==> config.mk <==
export PLATFORM = asap7
export DESIGN_NAME = usb_rx_ctrl
export DESIGN_NICKNAME = d
export VERILOG_FILES = /design/src/rtl/usb_rx_ctrl.sv
export SDC_FILE = /design/constraint.sdc
export NUM_CORES = 1
export LEC_CHECK = 0
export ABC_AREA = 1
export BUFFER_PORTS_ARGS = -buffer_cell BUFx2_ASAP7_75t_R
export CAP_MARGIN = 5
export CORE_MARGIN = 0.5
export CORE_UTILIZATION = 46
export CORNER = TC
export CTS_CLUSTER_DIAMETER = 10
export CTS_CLUSTER_SIZE = 14
export DETAILED_ROUTE_END_ITERATION = 6
export PLACE_DENSITY = 0.63
export SYNTH_ARGS = -nofsm -noshare
export SYNTH_HDL_FRONTEND = slang
export SYNTH_SLANG_ARGS = --single-unit
export TNS_END_PERCENT = 20
==> constraint.sdc <==
# times in ps, capacitances in fF
create_clock -name clk -period 475 [get_ports clk]
set_input_delay 71.25 -clock clk [delete_from_list [all_inputs] [get_ports clk]]
set_output_delay 71.25 -clock clk [all_outputs]
set_load 1 [all_outputs]
==> src/rtl/usb_rx_ctrl.sv <==
// Full-speed USB receive front end: 4x oversampled line recovery, NRZI decode,
// SYNC detection, bit unstuffing, byte assembly and EOP/error reporting.
`timescale 1ns/1ps

module usb_rx_ctrl #(
    parameter int unsigned SAMPLE_PHASE = 2
) (
    input  logic       clk,
    input  logic       rst_n,
    input  logic       rx_j,
    input  logic       rx_se0,
    output logic [7:0] data,
    output logic       data_valid,
    output logic       pkt_active,
    output logic       pkt_end,
    output logic       rx_err
);

    typedef enum logic [2:0] {
        ST_IDLE  = 3'd0,
        ST_SYNC  = 3'd1,
        ST_DATA  = 3'd2,
        ST_EOP   = 3'd3,
        ST_ABORT = 3'd4
    } state_t;

    localparam logic [1:0] SAMPLE_PH = 2'(SAMPLE_PHASE);

    state_t     state_r;
    logic [1:0] phase_r;
    logic       line_prev_r;
    logic       prev_samp_r;
    logic [2:0] zero_cnt_r;
    logic [2:0] bit_cnt_r;
    logic [2:0] ones_cnt_r;
    logic [7:0] shift_r;
    logic       bad_r;

    logic       strobe_s;
    logic       edge_s;
    logic       nrzi_bit_s;
    logic [7:0] shift_next_s;

    // Line edge detection, sample strobe and NRZI-decoded bit
    always_comb begin
        strobe_s     = (phase_r == SAMPLE_PH);
        edge_s       = (!rx_se0) && (rx_j != line_prev_r);
        nrzi_bit_s   = (rx_j == prev_samp_r);
        shift_next_s = {nrzi_bit_s, shift_r[7:1]};
    end

    // Phase counter re-aligns to every J/K transition so samples land mid-bit
    always_ff @(posedge clk or negedge rst_n) begin
        if (!rst_n) begin
            line_prev_r <= 1'b1;
            phase_r     <= 2'd0;
        end else begin
            line_prev_r <= rx_j;
            if (edge_s) begin
                phase_r <= 2'd0;
            end else begin
                phase_r <= phase_r + 2'd1;
            end
        end
    end

    // Packet state machine with registered strobes
    always_ff @(posedge clk or negedge rst_n) begin
        if (!rst_n) begin
            state_r     <= ST_IDLE;
            prev_samp_r <= 1'b1;
            zero_cnt_r  <= 3'd0;
            bit_cnt_r   <= 3'd0;
            ones_cnt_r  <= 3'd0;
            shift_r     <= 8'h00;
            bad_r       <= 1'b0;
            data        <= 8'h00;
            data_valid  <= 1'b0;
            pkt_active  <= 1'b0;
            pkt_end     <= 1'b0;
            rx_err      <= 1'b0;
        end else begin
            data_valid <= 1'b0;
            pkt_end    <= 1'b0;
            rx_err     <= 1'b0;
            if (strobe_s) begin
                prev_samp_r <= rx_j;
                case (state_r)
                    ST_IDLE: begin
                        if (!rx_se0 && !rx_j) begin
                            state_r    <= ST_SYNC;
                            zero_cnt_r <= 3'd1;
                        end
                    end
                    ST_SYNC: begin
                        if (rx_se0) begin
                            state_r <= ST_IDLE;
                        end else if (!nrzi_bit_s) begin
                            if (zero_cnt_r != 3'd7) begin
                                zero_cnt_r <= zero_cnt_r + 3'd1;
                            end
                        end else if (zero_cnt_r >= 3'd5) begin
                            state_r    <= ST_DATA;
                            pkt_active <= 1'b1;
                            bad_r      <= 1'b0;
                            bit_cnt_r  <= 3'd0;
                            ones_cnt_r <= 3'd0;
                        end else begin
                            state_r <= ST_IDLE;
                        end
                    end
                    ST_DATA: begin
                        if (rx_se0) begin
                            state_r <= ST_EOP;
                            if (bit_cnt_r != 3'd0) begin
                                bad_r <= 1'b1;
                            end
                        end else if (ones_cnt_r == 3'd6) begin
                            // Stuff slot: a 0 is dropped, a 1 is a stuffing violation
                            if (nrzi_bit_s) begin
                                state_r <= ST_ABORT;
                                bad_r   <= 1'b1;
                            end else begin
                                ones_cnt_r <= 3'd0;
                            end
                        end else begin
                            shift_r   <= shift_next_s;
                            bit_cnt_r <= bit_cnt_r + 3'd1;
                            if (nrzi_bit_s) begin
                                ones_cnt_r <= ones_cnt_r + 3'd1;
                            end else begin
                                ones_cnt_r <= 3'd0;
                            end
                            if (bit_cnt_r == 3'd7) begin
                                data       <= shift_next_s;
                                data_valid <= 1'b1;
                            end
                        end
                    end
                    ST_EOP: begin
                        if (!rx_se0) begin
                            state_r     <= ST_IDLE;
                            prev_samp_r <= 1'b1;
                            pkt_end     <= 1'b1;
                            pkt_active  <= 1'b0;
                            rx_err      <= rx_j ? bad_r : 1'b1;
                        end
                    end
                    ST_ABORT: begin
                        bad_r <= 1'b1;
                        if (rx_se0) begin
                            state_r <= ST_EOP;
                        end
                    end
                    default: begin
                        state_r <= ST_IDLE;
                    end
                endcase
            end
        end
    end

endmodule

==> results of run 1 <==
## routing by layer
| metal | track usage, % | vias up | wire, um | part of all wire, % |
|---|---|---|---|---|
| M7 | 0 | - | 0 | 0 |
| M3 | 15.33 | 81 | 254 | 51 |
| M4 | 2.070 | 12 | 32 | 6.4 |
| M1 | - | 838 | - | - |
| M6 | 0 | 0 | 0 | 0 |
| M5 | 1.772 | 0 | 7 | 1.4 |
| M2 | 18.21 | 1141 | 203 | 41 |
## sequential cells by signal, indices dropped and copies added, names as in the netlist
name and count:
bad_r 1, bit_cnt_r 3, data 8, data_valid 1
line_prev_r 1, ones_cnt_r 3, phase_r 2, pkt_active 1
pkt_end 1, prev_samp_r 1, rx_err 1, shift_r 7
state_r 3, zero_cnt_r 3
## cells by family (layout without fill, tap and decap cells)
logic type	Yosys count	in the layout
AO/OA/AOI/OAI	55	55
other	1	36
AND/OR/NAND/NOR	102	102
XOR/XNOR	1	1
flip-flops	36	36
buffers and inverters	53	71
## cell usage after synthesis (all sizes together), types with 5 or more instances
master | number | share of area, %
AND2 | 5 | 1.5
AND3 | 6 | 1.6
AO21 | 18 | 4.7
AOI21 | 8 | 2.8
BUF | 5 | 3.0
DFFASRHQN | 36 | 41
INV | 48 | 6.4
NAND2 | 37 | 10
NAND3 | 13 | 6.2
NOR2 | 35 | 9.6
OAI21 | 24 | 8.3
## layout make-up
| type | count | area (um2) | area share [%] |
|---|---|---|---|
| clock inverters | 1 | 0.07290 | 0.1930 |
| flip-flops and latches | 36 | 13.65 | 36.13 |
| multi-input cells | 158 | 16.78 | 44.42 |
| repair buffers | 15 | 1.094 | 2.895 |
| clock buffers | 7 | 0.6415 | 1.698 |
| tie cells | 36 | 1.575 | 4.168 |
| inverters | 48 | 2.158 | 5.712 |
| well taps | 62 | 1.808 | 4.786 |
## cell usage in the layout, fill, tap and decap left out, drive strengths merged
cell	instances
AND2	5
AND3	6
AO21	18
AO221	1
AOI21	8
AOI211	1
BUF	22
DFFASRHQN	36
INV	49
NAND2	37
NAND3	13
NOR2	35
NOR3	3
OA21	3
OAI21	24
OR2	1
OR3	2
TIEHI	36
XNOR2	1
## power groups by stage
| stage | registers (mW) | logic [mW] | clock network, mW |
|---|---|---|---|
| floorplan | 0.141 | 0.182 | 0 |
| global placement | 0.147 | 0.192 | 0 |
| detailed placement | 0.147 | 0.192 | 0 |
| CTS | 0.144 | 0.193 | 0.0543 |
| global route | 0.146 | 0.203 | 0.0573 |
| finish | 0.144 | 0.192 | 0.0522 |
## worst reg2reg max path: cells and delay by family, from the launching register on
kind | cells | stage delay [ps]
AND/OR/NAND/NOR | 5 | 210
flip-flops | 1 | 102
AO/OA/AOI/OAI | 1 | 10
## worst paths after layout
check	startpoint	end	slack (ps)	depth (start not counted)
setup / recovery	state_r[0]$_DFFE_PN0P_	data[5]$_DFFE_PN0P_	134	6
hold / removal	rx_j	line_prev_r$_DFF_PN1_	20	1
setup reg to reg	state_r[0]$_DFFE_PN0P_	data[5]$_DFFE_PN0P_	134	6
hold reg to reg	data[0]$_DFFE_PN0P_	data[0]$_DFFE_PN0P_	54	1
max in group asynchronous	rst_n	line_prev_r$_DFF_PN1_	361	1
min in group asynchronous	rst_n	ones_cnt_r[2]$_DFFE_PN0P_	43	1
==> results.md, run 1 <==
* Main combinational cell family by area after synthesis: simple AND/OR/NAND/NOR gates
* Clock Sinks at 36
* Worst-path clk slew at roughly 34 ps
* Int Pwr at 199.0 uW
* Critical path type: flip-flop to flip-flop
* Synth-to-Final Area Change at 12.26%
* Die ar. at ~91 um2
* Combinational power share at approximately half
* Adder-cell share of the synthesized area at 0%
* Lkg Pwr at between 20 and 30 nW
* Max Cap Viol at 0
* Clock Power Share at a little over an eighth
* Clock buffer depth at 2
* Register area share after synthesis at 40.55%
* Area of the core at 70.96 um2
* Main synth FF type: DFFASRHQNx1
* Final setup margin at between 100 and 150 ps
* Simple-gate share of the synthesized area at between 30% and 40%
* Flop pwr share at a little under two fifths
* Synthesized area at around 34 um2
* CTS H-tree depth at 2
* Pre-CTS setup slack at 132.9 ps
* Max-slew violations at 0
* CP Max Fanout at 17
* RSZ-0062 raised after global routing: no
* Num CTS Buffers at 5
* Fin area at roughly 38 um2
* ANT nets after route at 0
* Overflow after GRT at 0
* Final net count at a little over 300
* Peak supply drop at around 0.0020 V
* CP Buf/Inv Count at 0
* Power per cell area at 10280 nW/um2
* Total power at roughly 400 uW
* Vias per cell at between 5 and 6
* Final design utilization at 53.24%
* Worst-margin pin slew at 162.7 ps
* CP Capture Type: flip-flop
* Sw power at 189.5 uW
* Xor-xnor portion of the synthesized cell area at less than 1%
* Final cell count without fillers at around 360
* Gr usage total at under 10%
* Wire per inst at roughly 1.4 um
* Final WL at between 400 and 500 um
* Root buf cell: BUFx2
* Switching Fraction at between 40% and 50%
* Yosys warning total at 1
* Min Tclk post-route at 340.6 ps
* Dpl cell area at roughly 37 um2
* First-pass GRT wire length at 867 um
* Share of layout cells above drive strength 1 at 14.95%
* Clock Skews at 5.494 ps
* Largest net degree at the start of global routing at 37
* Synthesis-stage register bit count at 36
* Startpoint Class: flip-flop
* Number of gates resized after CTS at 0
* Worst-path cell chain: NAND2x2 -> NOR2x2 -> AND3x1 -> AND2x4 -> NAND2x1 -> OAI21x1
* Postcts setup bufs at 0
* Vias at roughly 2100
* Netlist cell types at 26
* Placed wire-length estimate at 381.1 um
* CTS tree: built
* Number of fill cells at a little over 400
* Worst path required time at 508 ps
* DIE WIDTH at approximately 9.6 um
* Crit-path leading delay family: simple AND/OR/NAND/NOR gates
* Async SR Flop Fraction at 100.0%
* Setup TNS at 0 ps
* Antenna cells at 0
* First-pass DRT Iterations at 4
* Slowest stage delay, CP at just over 100 ps
* Tcrit/Tclk final at 71.71%
* Number of setup violations in the final report at 0
* Hold Worst Slack at about 20 ps
* Worst path slowest cell: DFFASRHQNx1
* Remaining DRCs at 0
* Vias in the first global route at ~1900
* Post-synthesis cell count at 248
* Initial Utilization at a little under half
* Rows at 31
* Worst Path Arrival at roughly 370 ps
* Relative slew slack at between 40 and 50%
* FMAX at a little under 3000 MHz
* Num ports at 16
* Placer Congestion at between 0.5 and 0.6
* Die Ht at 9.552 um
* Min-delay worst type: input pin to flip-flop
* Avg Cell Area, Syn at ~0.14 um2
* Status: finished, final reports clean
* Post-synthesis compound-gate area fraction at around 18%
* Clk Latency, worst-skew pair at 53 ps
* Drt first-iter violations at 40
* IO buf count at 15
* Final Hold Vio Count at 0
* CTS Hold Bufs at 0
* Placed Instances at around 360
Power figures use the tool's default switching activity.
==> inputs of run 2 (changes only) <==
--- a/config.mk
+++ b/config.mk
@@ -14,7 +14,7 @@
 export CTS_CLUSTER_DIAMETER = 10
 export CTS_CLUSTER_SIZE = 14
 export DETAILED_ROUTE_END_ITERATION = 6
-export PLACE_DENSITY = 0.63
+export PLACE_DENSITY = 0.66
 export SYNTH_ARGS = -nofsm -noshare
 export SYNTH_HDL_FRONTEND = slang
 export SYNTH_SLANG_ARGS = --single-unit
==> constraint.sdc (replaced) <==
# times in ps, capacitances in fF
create_clock -name clk -period 270 [get_ports clk]
set_input_delay 40.5 -clock clk [delete_from_list [all_inputs] [get_ports clk]]
set_output_delay 40.5 -clock clk [all_outputs]
set_load 1 [all_outputs]
==> run 2 against run 1 <==
Net effect: sequential power up 64%; clock skew down 0.39 ps; hold slack worse by 15 ps; sequential share of layout area down 2.0 points; die area unchanged; count of clock-buffer cells in the layout unchanged; first-iteration DRC count down 20%; register-to-register slack worse by 120 ps.
==> results.md, run 2 (synthesis results as in run 1) <==
* ANT nets after route at 0 (unchanged)
* FF/Latch Area at 13.65 um2 (unchanged)
* CTS tree: built
* DIE WIDTH at 9.552 um (unchanged)
* Die ar. at 91.24 um2 (unchanged)
* Placed wire-length estimate at 391.8 um (+2.8%)
* Synth-to-Final Area Change at 18.80%
* WL M4 at 21 um (-34%)
* Max Cap Viol at 0 (unchanged)
* Setup TNS at 0 ps (unchanged)
* CP Max Fanout at 5 (-12)
* Clock buffer depth at 2 (unchanged)
* FMAX at 3857 MHz (+31%)
* Multi-input gate area at 17.03 um2 (+1.5%)
* Num ports at 16 (unchanged)
* Vias in the first global route at 1996 (+3.5%)
* Lkg Pwr at 28.49 nW (+14%)
* Vias at 2131 (+2.8%)
* Wire per inst at 1.311 um (-4.5%)
* Final Hold Vio Count at 0 (unchanged)
* WHS Endpoint: line_prev_r$_DFF_PN1_
* Gr usage total at 7.599% (-0.064 points)
* Most frequent cells in the layout: 44 x INVx1, 36 x DFFASRHQNx1, 36 x TIEHIx1
* Tcrit/Tclk final at 96.02% (+24 points)
* Hold path depth at 2 (+1)
* Clock Skews at 5.099 ps (-0.3949 ps)
* Min-delay worst type: input pin to flip-flop
* Drt first-iter violations at 32 (-20%)
* Most flop-heavy register: data
* Final cell count without fillers at 383 (+5.5%)
* Final net count at 324 (+6.6%)
* First-pass DRT Iterations at 4 (unchanged)
* Final setup margin at 10.75 ps (-123.6 ps)
* Status: finished, final reports clean
* Share of layout cells above drive strength 1 at 20.87% (+5.9 points)
* CTS H-tree depth at 2 (unchanged)
* Power per cell area at 18840 nW/um2 (+83%)
* Worst-margin pin slew at 164.4 ps (+1.672 ps)
* Remaining DRCs at 0 (unchanged)
* Initial Utilization at 47.42% (unchanged)
* Vias per cell at 5.564 (-2.5%)
* Worst Path Arrival at 295 ps (-79 ps)
* Clk Latency, worst-skew pair at 53 ps (about the same)
* First-pass GRT wire length at 865 um (-0.23%)
* Rows at 31 (unchanged)
* Clock Sinks at 36 (unchanged)
* DR WL M3 at 244 um (-3.9%)
* Placer Congestion at 0.5259 (+1.8%)
* Largest regs: data: 8 flops, shift_r: 7 flops
* FF-to-FF Start: state_r[2]$_DFFE_PN0P_
* Min Tclk post-route at 259.2 ps (-81.35 ps)
* Max layer used: M5
* Worst-path clk slew at 35 ps (about the same)
* Critical path type: flip-flop to flip-flop
* Largest net degree at the start of global routing at 37 (unchanged)
* Critical R2R Capture: bit_cnt_r[2]$_DFFE_PN0P_
* Antenna cells at 0 (unchanged)
* Number of setup violations in the final report at 0 (unchanged)
* Max-slew violations at 0 (unchanged)
* Relative slew slack at 48.64% (-0.52 points)
* Commonest non-fill, non-tap cell in the layout: INVx1
* Startpoint Class: flip-flop
* RSZ-0062 raised after global routing: no
* Num CTS Buffers at 5 (unchanged)
* R2R setup slack at 11 ps (-124 ps)
* Routed length on M2 at 221 um (+8.9%)
* Pre-CTS setup slack at 9.490 ps (-123.4 ps)
* Max reg flops at 8 (unchanged)
* Die Ht at 9.552 um (unchanged)
* Final design utilization at 56.34% (+3.1 points)
* Area of the core at 70.96 um2 (unchanged)
* CP Capture Type: flip-flop
* Placed Instances at 373 (+5.1%)
* Final WL at 502 um (+0.80%)
* Min-Delay Startpoint: rx_j
* Number of fill cells at 394 (-3.9%)
* Worst path required time at 305 ps (-203 ps)
* Root buf cell: BUFx2
* Reg2Reg Depth at 9 (+3)
* Peak supply drop at 0.004699 V (+130%)
* Overflow after GRT at 0 (unchanged)
* IO buf count at 15 (unchanged)
[run 2: per-layer routing]
layer / vias to the layer above / track usage, %
M1: 877 / -
M2: 1181 / 17.87
M3: 56 / 14.94
M4: 17 / 1.748
M5: 0 / 2.634
M6: 0 / 0
M7: - / 0
[run 2: area by class of cell]
type / count / area share, %
clock buffers: 7 / 1.933
flip-flops and latches: 36 / 34.14
tie cells: 36 / 3.939
multi-input cells: 158 / 42.60
clock inverters: 1 / 0.2553
well taps: 62 / 4.522
repair buffers: 35 / 7.221
inverters: 48 / 5.398
[run 2: worst max path at each step]
stage | cells after the start | start | slack (ps) | end
global placement | 8 | state_r[2]$_DFFE_PN0P_ | 15 | bit_cnt_r[2]$_DFFE_PN0P_
detailed placement | 9 | state_r[0]$_DFFE_PN0P_ | 9 | state_r[0]$_DFFE_PN0P_
finish | 9 | state_r[2]$_DFFE_PN0P_ | 11 | bit_cnt_r[2]$_DFFE_PN0P_
floorplan | 9 | state_r[2]$_DFFE_PN0P_ | -8 | bit_cnt_r[2]$_DFFE_PN0P_
global route | 9 | state_r[2]$_DFFE_PN0P_ | 0.1 | bit_cnt_r[2]$_DFFE_PN0P_
CTS | 9 | state_r[0]$_DFFE_PN0P_ | 6 | state_r[0]$_DFFE_PN0P_
[run 2: repair_timing]
action	CTS	global route
resized for setup	0	2
setup buffers	0	1
hold endpoints to repair	1	0
setup endpoints to repair	0	3
hold buffers	1	0
[run 2: worst max-delay path, cell delays in order, from the launching register on]
cell and delay, ps:
DFFASRHQNx1 70, INVx2 27, NOR2x2 22, NAND2x2 25, NOR2x1 16, NOR2x1 14
NAND2x1 20, NOR2x1 20, INVx1 12, OAI21x1 12
[run 2: through the flow]
stage / cell area, um2 / hold WS (ps) / power, mW
2_1_floorplan: 35.24 / 13.83 / 0.5693
3_3_place_gp: 38.75 / 51.70 / 0.6395
3_5_place_dp: 38.75 / 52.12 / 0.6418
4_1_cts: 39.70 / 3.630 / 0.7481
5_1_grt: 39.98 / 1.789 / 0.7816
6_report: 39.98 / 5.266 / 0.7533
[run 2: report_power, final]
part           switching, mW  internal [mW]  total, mW
Clock                 0.0558         0.0521      0.108
Sequential            0.0374          0.198      0.236
Combinational          0.258          0.152      0.410
Total                  0.351          0.402      0.753
